[src/rtl/fetch_pc_gen.sv]
// Instruction-fetch front end: owns the fetch PC, issues single-outstanding word
// fetches and buffers returned words, tagged with their PC, in a small FIFO for decode.
module fetch_pc_gen #(
    parameter int          IADDR_SPACE_BITS = 32,
    parameter logic [31:0] RESET_ADDR       = 32'h0000_0000,
    parameter int          FIFO_DEPTH       = 2
) (
    input  logic                          i_clk,
    input  logic                          i_reset,
    input  logic                          i_pc_select,
    input  logic [IADDR_SPACE_BITS-1:1]   i_pc_target,
    output logic                          o_ibus_req,
    output logic [IADDR_SPACE_BITS-1:2]   o_ibus_addr,
    input  logic                          i_ibus_ack,
    input  logic [31:0]                   i_ibus_data,
    output logic                          o_inst_valid,
    output logic [31:0]                   o_inst_data,
    output logic [IADDR_SPACE_BITS-1:1]   o_inst_pc,
    input  logic                          i_inst_ready
);
    localparam int AW    = IADDR_SPACE_BITS;
    localparam int PTR_W = (FIFO_DEPTH > 1) ? $clog2(FIFO_DEPTH) : 1;
    localparam int CNT_W = PTR_W + 1;
    localparam logic [CNT_W-1:0] DEPTH_CNT = CNT_W'(FIFO_DEPTH);

    typedef enum logic [1:0] {
        ST_IDLE,
        ST_REQ,
        ST_DISCARD
    } state_t;

    state_t            state_q, state_d;
    logic [AW-1:1]     fetch_pc_q, fetch_pc_d;
    logic [AW-1:2]     req_addr_q, req_addr_d;
    logic [PTR_W-1:0]  wr_ptr_q, wr_ptr_d;
    logic [PTR_W-1:0]  rd_ptr_q, rd_ptr_d;
    logic [CNT_W-1:0]  count_q, count_d;

    logic [31:0]       mem_data [FIFO_DEPTH];
    logic [AW-1:1]     mem_pc   [FIFO_DEPTH];

    logic              inst_valid;
    logic              pop;
    logic              push;
    logic [AW-1:2]     word_inc;

    assign inst_valid = (count_q != '0) && !i_reset;
    assign pop        = inst_valid && i_inst_ready && !i_pc_select;
    assign word_inc   = fetch_pc_q[AW-1:2] + (AW-2)'(1);

    always_comb begin
        state_d    = state_q;
        fetch_pc_d = fetch_pc_q;
        wr_ptr_d   = wr_ptr_q;
        rd_ptr_d   = rd_ptr_q;
        count_d    = count_q;
        push       = 1'b0;

        if (i_pc_select) begin
            // Flush everything; an outstanding unacked fetch must still be drained.
            fetch_pc_d = i_pc_target;
            wr_ptr_d   = '0;
            rd_ptr_d   = '0;
            count_d    = '0;
            if (state_q != ST_IDLE && !i_ibus_ack) begin
                state_d = ST_DISCARD;
            end else begin
                state_d = ST_REQ;
            end
        end else begin
            push = (state_q == ST_REQ) && i_ibus_ack;
            if (push) begin
                wr_ptr_d   = wr_ptr_q + PTR_W'(1);
                fetch_pc_d = {word_inc, 1'b0};
            end
            if (pop) begin
                rd_ptr_d = rd_ptr_q + PTR_W'(1);
            end
            count_d = count_q + CNT_W'(push) - CNT_W'(pop);

            case (state_q)
                ST_IDLE: begin
                    if (count_d < DEPTH_CNT) begin
                        state_d = ST_REQ;
                    end
                end
                ST_REQ: begin
                    if (i_ibus_ack) begin
                        state_d = (count_d < DEPTH_CNT) ? ST_REQ : ST_IDLE;
                    end
                end
                ST_DISCARD: begin
                    if (i_ibus_ack) begin
                        state_d = ST_REQ;
                    end
                end
                default: state_d = ST_IDLE;
            endcase
        end

        // The stale address stays on the bus until its ack arrives.
        req_addr_d = (state_d == ST_DISCARD) ? req_addr_q : fetch_pc_d[AW-1:2];
    end

    always_ff @(posedge i_clk) begin
        if (i_reset) begin
            state_q    <= ST_REQ;
            fetch_pc_q <= {RESET_ADDR[AW-1:2], 1'b0};
            req_addr_q <= RESET_ADDR[AW-1:2];
            wr_ptr_q   <= '0;
            rd_ptr_q   <= '0;
            count_q    <= '0;
        end else begin
            state_q    <= state_d;
            fetch_pc_q <= fetch_pc_d;
            req_addr_q <= req_addr_d;
            wr_ptr_q   <= wr_ptr_d;
            rd_ptr_q   <= rd_ptr_d;
            count_q    <= count_d;
        end
    end

    always_ff @(posedge i_clk) begin
        for (int i = 0; i < FIFO_DEPTH; i++) begin
            if (push && wr_ptr_q == PTR_W'(i)) begin
                mem_data[i] <= i_ibus_data;
                mem_pc[i]   <= fetch_pc_q;
            end
        end
    end

    assign o_ibus_req   = (state_q != ST_IDLE);
    assign o_ibus_addr  = req_addr_q;
    assign o_inst_valid = inst_valid;
    assign o_inst_data  = inst_valid ? mem_data[rd_ptr_q] : '0;
    assign o_inst_pc    = inst_valid ? mem_pc[rd_ptr_q] : '0;

endmodule

[config.mk]
export PLATFORM = asap7
export DESIGN_NAME = fetch_pc_gen
export DESIGN_NICKNAME = d
export VERILOG_FILES = /design/src/rtl/fetch_pc_gen.sv
export SDC_FILE = /design/constraint.sdc
export NUM_CORES = 1
export LEC_CHECK = 0
export BUFFER_PORTS_ARGS = -buffer_cell BUFx2_ASAP7_75t_R
export CAP_MARGIN = 15
export CORE_ASPECT_RATIO = 0.5
export CORE_MARGIN = 1
export CORE_UTILIZATION = 45
export CORNER = BC
export CTS_CLUSTER_SIZE = 40
export DETAILED_ROUTE_END_ITERATION = 12
export HOLD_SLACK_MARGIN = 12.0
export PLACE_DENSITY_LB_ADDON = 0.15
export SLEW_MARGIN = 20
export SYNTH_ARGS = -nofsm -noshare
export SYNTH_HDL_FRONTEND = slang
export SYNTH_SLANG_ARGS = --single-unit
[constraint.sdc]
# times in ps, capacitances in fF
create_clock -name i_clk -period 410 [get_ports i_clk]
set_clock_uncertainty 20 [all_clocks]
set_input_delay 61.5 -clock i_clk [delete_from_list [all_inputs] [get_ports i_clk]]
set_output_delay 61.5 -clock i_clk [all_outputs]
set_load 2 [all_outputs]
==> results.yml, run 1 <==
logic_synthesis:
  syn_nets: 1076
  postSynthCellCount: 1008
  syn-mean-instance-area_um2: 0.129
  synth-seq-cells: 194
  ys_types: 31
  ys.warnings.count: 1
  synth_top_flop_cell: "DFFHQNx1"
  yosys.area.top_type_share_pct: 43.4
  yosysSeqAreaShare_pct: 43.4
  yosysMostFrequentCell: "DFFHQNx1"
  yosys-top-cells-count: "DFFHQNx1, NAND2x1, INVx1"
  synth_area_leaders: "DFFHQNx1, NAND2x1, OA211x2"
  syn_area_um2: 130
  async_reset_ff_share_pct: 0
  synth.largest_area_cell: "DFFHQNx1"
layout:
  antenna_cells: 0
  fin_util_pct: 55.2
  syn_to_final_growth_pct: 20.8
  fin_nets: 1309
  layout-drive-gt1-share_pct: 45.0
  postLayoutCellArea_um2: 158
sta:
  worst_slack_ps: 52.9
  hold_viol: 0
  tightestPinTransition_ps: 172
  fin_setup_tns_ps: 0
  max_freq_ghz: 2.80
  finalSetupViolCount: 0
  report.final.slew_viol_count: 0
  relSlewSlack_pct: 46.2
  hold_ws_ps: 16.0
  finalCritPeriodShare_pct: 87.1
  min_period_ps: 357
  rsz0062_at_grt: "false"
die:
  io_pins: 163
  row_count: 44
  die_y_um: 14.0
  start_util_pct: 45.7
  die_width_um: 26.1
  dieArea_um2: 366
  core_um2: 285
global_routing:
  grt_overflow: 0
  grt_pass1_vias: 8969
  grt_usage_pct: 9.36
  grt_pass1_wl_um: 4390
  grt_max_degree: 95
place:
  placed_cell_area_um2: 141
  place_hpwl_um: 1910
  pre_cts_ws_ps: 122
  gp_congestion: 0.554
  portBuffers: 162
route:
  wl_per_cell_um: 2.10
  firstDrtPassIters: 4
  via_per_inst: 7.12
  drc: 0
  vias: 9549
  drt-total-wl_um: 2810
  first_iter_violations: 211
  ant_nets: 0
setup_path:
  crit_chain: "BUFx6f, OA211x2, BUFx2"
  critical_path_required_ps: 329
  r2r_start: "fetch_pc_q[2]$_SDFF_PP0_"
  path_buf_inv: 2
  start_kind: "register"
  r2r_slack_ps: 133
  cp_max_fo: 48
  cp_slowest_cell: "DFFHQNx3"
  critPathKind: "register to output pin"
  cp_num_cells: 3
  slowest_delay_ps: 91
  crit_path_end_kind: "output pin"
  r2r_cells: 6
  path_delay_family: "flip-flops"
  critPathArrivalTime_ps: 276
worst_hold_path:
  hold_path_depth: 4
  min_path_type: "primary input to register"
  hp-start: "i_pc_select"
clocking:
  cts_tree: "done"
  root_buffer: "BUFx8"
  cts_max_level: 4
  clock_sinks: 194
  clk_pin_slew_ps: 11
  cts_buffers: 17
  cts_buffer_depth: 2
  clk_latency_ps: 62
pwr:
  ir_worst_vdd_v: 0.00443
  power.leakage_nw: 102
  power_density_mw_per_mm2: 14800
flow_run:
  maxCapViolations: 0
run_status:
  status: "complete, no violations"
## power breakdown
part	leakage, nW	total, W	switching (W)	internal (W)
clock network	8.27	0.000866	0.000294	0.000572
logic	63.0	0.000420	0.000187	0.000232
registers	30.6	0.00105	0.0000899	0.000961
## sequential cells by signal (all words and copies together) (netlist names), named ones only
| register | cells |
|---|---|
| mem_data | 64 |
| mem_pc | 62 |
| rd_ptr_q | 1 |
| state_q | 2 |
| wr_ptr_q | 1 |
| count_q | 2 |
| fetch_pc_q | 31 |
| o_ibus_addr | 30 |
## area by class of cell
cell class	count	area, um2
clock inverters	1	0.117
clock buffers	31	8.28
inverters	104	4.55
repair buffers	288	21.6
fillers	1458	128
flip-flops and latches	194	56.6
well taps	88	2.57
multi-input cells	636	63.9
## cells by family (layout without fill, tap and decap cells)
family                    count (synthesis)  in the layout  synth area share [%]
AOI/OAI and AO/OA                       289            289                  24.0
buffers and inverters                   178            424                  7.70
and+or+nand+nor                         324            324                  22.1
DFF                                     194            194                  43.4
xor gates and xnor gates                 23             23                  2.84
## path summary, 6_finish.rpt
path                             endpoint
max reg2reg  o_ibus_addr[27]$_SDFFE_PP0N_
max                       o_inst_data[27]
min reg2reg       mem_pc[0][25]$_DFFE_PP_
min                 count_q[1]$_SDFF_PP0_
## per-stage QoR
| step | total power (W) | std cells |
|---|---|---|
| 2_1_floorplan | 0.00140 | 1008 |
| 3_3_place_gp | 0.00146 | 1198 |
| 3_5_place_dp | 0.00147 | 1199 |
| 4_1_cts | 0.00235 | 1342 |
| 5_1_grt | 0.00240 | 1342 |
| 6_report | 0.00234 | 1342 |
## per-layer routing
metal  up-vias  wire length, um  track usage [%]
M7           -                0                0
M1        3793                -                -
M3         464             1260             17.4
M4         140              190             2.44
M2        5150             1240             22.7
M5           2              121             3.36
M6           0                0                0
## worst reg2reg max path, stage by stage, from the launching register on
cell and delay (ps):
DFFHQNx1 54, OR3x1 27, OR3x1 49, OR4x1 50, OA21x2 23, OR3x1 26, AOI221x1 13
## layout by cell type, fill, tap and decap left out, drive strengths merged
cell / instances
AND2: 77
AND3: 5
AO21: 86
AO22: 3
AO221: 5
AO32: 2
AOI21: 56
AOI211: 1
AOI221: 5
BUF: 319
DFFHQN: 194
INV: 105
NAND2: 123
NOR2: 56
OA21: 54
OA211: 65
OA22: 6
OAI21: 6
OR2: 14
OR3: 25
OR4: 18
OR5: 6
XNOR2: 18
XOR2: 5
## timing repair
item,CTS,global route
hold endpoints to repair,121,0
setup buffers,0,0
hold buffers,111,0
setup endpoints to repair,0,0
gates resized for setup,0,0
Note: power is estimated with default switching activity, not from simulation.
==> inputs of run 2 (changes only) <==
--- a/config.mk
+++ b/config.mk
@@ -14,7 +14,7 @@
 export CTS_CLUSTER_SIZE = 40
 export DETAILED_ROUTE_END_ITERATION = 12
 export HOLD_SLACK_MARGIN = 12.0
-export PLACE_DENSITY_LB_ADDON = 0.15
+export PLACE_DENSITY_LB_ADDON = 0.3
 export SLEW_MARGIN = 20
 export SYNTH_ARGS = -nofsm -noshare
 export SYNTH_HDL_FRONTEND = slang
==> run 2 against run 1 <==
- utilization shrank 0.26 points
- global-route usage decreased by 0.16 points
- sequential power barely moved
- clock-buffer cell count down 3
- critical path depth unchanged
- sequential cell count is the same
- combinational power about the same
- critical endpoint is now o_inst_data[25]
==> results.yml, run 2 (synthesis gave the netlist of run 1 again) <==
pwr:
  pwr-share-comb_pct: 18.2
  power_density_mw_per_mm2: 14700
  p_int_w: 0.00174
  pwr-share-clk_pct: 36.4
  power.leakage_nw: 101
  power_frac_seq_pct: 45.4
  p_switching_w: 0.000570
  swShare_pct: 24.7
  ir_worst_vdd_v: 0.00517
setup_path:
  critPathArrivalTime_ps: 261
  crit_path_end_kind: "output pin"
  start_kind: "register"
  critPathKind: "register to output pin"
  r2r_cells: 6
  critical_path_required_ps: 329
  cp_max_fo: 40
  rr_endpoint: "mem_data[0][17]$_DFFE_PP_"
  slowest_delay_ps: 72
  crit_chain: "BUFx3, OA211x2, BUFx2"
  r2r_start: "state_q[1]$_SDFF_PP0_"
  cp_slowest_cell: "DFFHQNx3"
  r2r_slack_ps: 130
layout:
  instances_no_fill: 1337
  reg.largest.list: "mem_data (64), mem_pc (62), fetch_pc_q (31)"
  layout_common_cells: "BUFx2, DFFHQNx1, NAND2x1, INVx1, AO21x1"
  antenna_cells: 0
  layout-drive-gt1-share_pct: 44.8
  layout_commonest_cell: "BUFx2"
  fin_nets: 1305
  regMostFlops: "mem_data"
  syn_to_final_growth_pct: 20.2
  largest_reg_flops: 64
global_routing:
  grt_usage_pct: 9.20
  grt_max_degree: 94
  grt_pass1_wl_um: 4330
  grt_overflow: 0
  grt_pass1_vias: 8969
die:
  dieArea_um2: 366
  start_util_pct: 45.7
  die_y_um: 14.0
  row_count: 44
  die_width_um: 26.1
  core_um2: 285
  io_pins: 163
clocking:
  clock_sinks: 194
  cts_tree: "done"
  clk_latency_ps: 60
  cts_buffer_depth: 2
  cts_buffers: 17
  root_buffer: "BUFx8"
  post-cts-setup-buffers: 0
  clk_pin_slew_ps: 12
  cts_max_level: 4
route:
  ant_nets: 0
  firstDrtPassIters: 4
  wl_per_cell_um: 2.05
  drc: 0
  vias: 9583
  drt-total-wl_um: 2750
  via_per_inst: 7.17
  first_iter_violations: 196
place:
  place_hpwl_um: 1840
  gp_congestion: 0.543
  portBuffers: 162
  placedCellCount: 1197
worst_hold_path:
  min_path_type: "primary input to register"
  hold_path_depth: 4
  hp-start: "i_ibus_data[24]"
  hold_end: "mem_data[1][24]$_DFFE_PP_"
sta:
  finalCritPeriodShare_pct: 83.6
  report.final.slew_viol_count: 0
  hold_viol: 0
  tightestPinTransition_ps: 234
  rsz0062_at_grt: "false"
  hold_ws_ps: 16.2
  min_period_ps: 343
  relSlewSlack_pct: 26.9
  fin_setup_tns_ps: 0
  max_freq_ghz: 2.92
  finalSetupViolCount: 0
flow_run:
  maxCapViolations: 0
run_status:
  status: "complete, no violations"
-- run 2: cell count changes in the layout (fill, tap and decap cells not counted), sizes merged --
cell	delta
INV	+2
BUF	-7
-- run 2: worst max path at each step --
stage / start / endpoint / slack, ps / depth (start not counted)
5_1_grt: register / o_inst_data[25] / 61 / 3
3_3_place_gp: i_ibus_ack / mem_data[1][9]$_DFFE_PP_ / 111 / 7
4_1_cts: register / o_inst_data[25] / 79 / 3
6_report: register / o_inst_data[25] / 67 / 3
2_1_floorplan: fetch_pc_q[17]$_SDFF_PP0_ / o_ibus_addr[26]$_SDFFE_PP0N_ / 156 / 6
3_5_place_dp: i_ibus_ack / mem_data[1][10]$_DFFE_PP_ / 106 / 7
-- run 2: final cells by class --
| type | count | area, um2 |
|---|---|---|
| sequential | 194 | 56.6 |
| inverter | 104 | 4.55 |
| clock buffer | 28 | 7.86 |
| timing repair buffer | 284 | 21.1 |
| clock inverter | 3 | 0.248 |
| fill | 1406 | 129 |
| tap | 88 | 2.57 |
| multi-input combinational | 636 | 63.9 |
-- run 2: what timing repair did --
| item | CTS | global route |
|---|---|---|
| hold endpoints to repair | 113 | 0 |
| hold buffers | 109 | 0 |
| gates resized for setup | 0 | 0 |
-- run 2: metal layers --
metal | share of wire (%) | routed length [um] | track usage, %
M2 | 42 | 1160 | 21.6
M3 | 46 | 1270 | 17.7
M4 | 7.7 | 212 | 2.70
M5 | 4.0 | 109 | 2.78
M6 | 0 | 0 | 0
M7 | 0 | 0 | 0
-- run 2: power groups by stage --
stage | clock, W | sequential, W | combinational [W]
detailed placement | 0 | 0.00107 | 0.000393
floorplan | 0 | 0.00106 | 0.000338
finish | 0.000842 | 0.00105 | 0.000420
global route | 0.000872 | 0.00106 | 0.000441
CTS | 0.000850 | 0.00105 | 0.000418
global placement | 0 | 0.00107 | 0.000387
-- run 2: critical path, delay by kind of cell, from the launching register on --
family / cells / cell delay, ps
flip-flops: 1 / 72
buffers and inverters: 2 / 59
AO/OA/AOI/OAI: 1 / 43
-- run 2: metrics by stage --
stage / utilization [%] / setup WS [ps] / total power, W / instance area [um2]
final: 54.9 / 67.3 / 0.00231 / 157
after global routing: 54.9 / 60.6 / 0.00237 / 157
after CTS: 54.9 / 79.0 / 0.00232 / 157
after detailed placement: 49.3 / 106 / 0.00146 / 141
after global placement: 49.3 / 111 / 0.00146 / 141
after floorplan: - / 156 / 0.00140 / 130
==> inputs of run 3 (changes only) <==
--- a/config.mk
+++ b/config.mk
@@ -5,6 +5,7 @@
 export SDC_FILE = /design/constraint.sdc
 export NUM_CORES = 1
 export LEC_CHECK = 0
+export ABC_AREA = 1
 export BUFFER_PORTS_ARGS = -buffer_cell BUFx2_ASAP7_75t_R
 export CAP_MARGIN = 15
 export CORE_ASPECT_RATIO = 0.5
==> constraint.sdc (replaced) <==
# times in ps, capacitances in fF
create_clock -name i_clk -period 330 [get_ports i_clk]
set_clock_uncertainty 20 [all_clocks]
set_input_delay 49.5 -clock i_clk [delete_from_list [all_inputs] [get_ports i_clk]]
set_output_delay 49.5 -clock i_clk [all_outputs]
set_load 2 [all_outputs]
==> run 3 against run 2 <==
- clock-buffer cell count fell by 1
- critical path depth rose by 3
- sequential cell count did not move
- synthesized area rose by 9.7%
- worst setup slack got worse by 41 ps
- non-clock buffer count rose by 96
- clock power rose by 28%
- die area rose by 8.6%
- routed wire length rose by 9.2%
- via count rose by 7.9%
- register-to-register slack got worse by 80 ps
- largest power group unchanged
- highest routed layer unchanged
==> results.yml, run 3 <==
run_status:
  status: "complete, no violations"
sta:
  relSlewSlack_pct: 64.0
  worst_slack_ps: 26.2
  min_period_ps: 304
  hold_viol: 0
  fin_setup_tns_ps: 0
  rsz0062_at_grt: "false"
  max_freq_ghz: 3.29
  tightestPinTransition_ps: 115
  report.final.slew_viol_count: 0
  finalCritPeriodShare_pct: 92.1
  finalSetupViolCount: 0
logic_synthesis:
  yosysMostFrequentCell: "NOR2x1"
  synth_xor_xnor_area_share_pct: 2.05
  synth.largest_area_cell: "DFFHQNx1"
  ys.warnings.count: 1
  synthSimpleGateAreaFrac_pct: 27.5
  syn_nets: 1242
  synth_top_flop_cell: "DFFHQNx1"
  synth_fa_ha_area_share_pct: 0
  syn-mean-instance-area_um2: 0.122
  synth_area_leaders: "DFFHQNx1, NOR2x1, AO21x1"
  ys_types: 34
  synth-seq-cells: 194
  async_reset_ff_share_pct: 0
  yosys-top-cells-count: "NOR2x1, DFFHQNx1, INVx1"
  synth-compound-area-share_pct: 20.9
  syn_area_um2: 143
  yosys.area.top_type_share_pct: 39.5
  synth_comb_area_leader: "simple AND/OR/NAND/NOR gates"
  yosysSeqAreaShare_pct: 39.5
  postSynthCellCount: 1174
pwr:
  swShare_pct: 26.8
  power_frac_seq_pct: 44.0
  pwr-share-comb_pct: 20.8
  pwr-share-clk_pct: 35.2
  power_density_mw_per_mm2: 17400
  power.leakage_nw: 105
  p_int_w: 0.00226
  ir_worst_vdd_v: 0.00626
  total_power_w: 0.00308
  p_switching_w: 0.000827
route:
  ant_nets: 0
  drt-total-wl_um: 3000
  vias: 10300
  via_per_inst: 6.31
  firstDrtPassIters: 3
  wl_per_cell_um: 1.83
  first_iter_violations: 196
  drc: 0
clocking:
  ctsResizeCount: 0
  cts_tree: "done"
  clk_latency_ps: 60
  clock_sinks: 194
  cts_max_level: 4
  cts_buffers: 17
  clk_pin_slew_ps: 13
  post-cts-setup-buffers: 0
  cts-hold-fix-buffers: 191
  root_buffer: "BUFx8"
  cts_buffer_depth: 2
setup_path:
  cp_max_fo: 15
  r2r_start: "state_q[1]$_SDFF_PP0_"
  crit_path_end_kind: "output pin"
  critPathKind: "register to output pin"
  critical_path_required_ps: 261
  start_kind: "register"
  startpoint: "count_q[1]$_SDFF_PP0_"
  critPathArrivalTime_ps: 234
layout:
  instances_no_fill: 1639
  fin_nets: 1578
  regMostFlops: "mem_data"
  largest_reg_flops: 64
  antenna_cells: 0
  layout-drive-gt1-share_pct: 32.0
  postLayoutCellArea_um2: 178
  layout_common_cells: "BUFx2, NOR2x1, DFFHQNx1, INVx1, AO21x1"
  layout_commonest_cell: "BUFx2"
  syn_to_final_growth_pct: 24.1
  reg.largest.list: "mem_data (64), mem_pc (62), fetch_pc_q (31)"
die:
  row_count: 46
  start_util_pct: 45.8
  core_um2: 313
  die_width_um: 27.2
  io_pins: 163
  dieArea_um2: 398
  die_y_um: 14.6
worst_hold_path:
  hp-start: "i_pc_target[3]"
  min_path_type: "primary input to register"
place:
  gp_congestion: 0.570
  place_hpwl_um: 2140
  placedCellCount: 1416
  portBuffers: 162
  placed_cell_area_um2: 155
  pre_cts_ws_ps: 50.2
global_routing:
  grt_usage_pct: 9.48
  grt_pass1_wl_um: 4870
  grt_overflow: 0
  grt_max_degree: 64
  grt_pass1_vias: 10500
flow_run:
  maxCapViolations: 0
run 3: cell families (layout without fill, tap and decap cells):
logic type | Yosys count | after routing
and+or+nand+nor | 425 | 425
AOI/OAI and AO/OA | 289 | 289
buffers and inverters | 248 | 597
DFF | 194 | 194
xor gates and xnor gates | 18 | 18
run 3: area by class of cell:
type                       count  area, um2
tap                          116       3.38
clock inverter                 5      0.481
fill                        1621        135
timing repair buffer         380       28.7
sequential                   194       56.6
multi-input combinational    732       72.3
clock buffer                  27       7.99
inverter                     185       8.25
run 3: routing by layer:
| layer | routed length (um) | vias up | global-route usage, % | part of all wire, % |
|---|---|---|---|---|
| M4 | 214 | 142 | 2.93 | 7.1 |
| M2 | 1200 | 5438 | 20.9 | 40 |
| M1 | - | 4302 | - | - |
| M7 | 0 | - | 0 | 0 |
| M3 | 1480 | 461 | 19.8 | 49 |
| M5 | 100 | 0 | 2.25 | 3.3 |
| M6 | 0 | 0 | 0 | 0 |
run 3: power groups by stage:
stage	clock [W]	combinational [W]	sequential, W
finish	0.00108	0.000641	0.00136
floorplan	0	0.000478	0.00137
global placement	0	0.000546	0.00138
CTS	0.00110	0.000639	0.00136
global route	0.00112	0.000673	0.00137
detailed placement	0	0.000552	0.00138
run 3: path summary, 6_finish.rpt:
kind / endpoint / slack, ps / depth (start not counted)
max: o_inst_pc[22] / 26 / 6
min: o_ibus_addr[3]$_SDFFE_PP0N_ / 15 / 5
max reg2reg: mem_data[1][5]$_DFFE_PP_ / 49 / 7
min reg2reg: o_ibus_addr[10]$_SDFFE_PP0N_ / 17 / 1
run 3: per-stage QoR:
stage | util [%] | hold WS, ps
finish | 56.8 | 15.2
global route | 56.8 | 12.4
CTS | 56.8 | 12.6
detailed placement | 49.7 | 16.6
global placement | 49.7 | 16.7
floorplan | - | 15.4
run 3: worst max-delay path, stage by stage, from the launching register on:
cell	delay [ps]
DFFHQNx1	42
NAND2x1	13
AND2x2	41
BUFx3	36
OAI21x1	12
INVx1	7
BUFx2	15
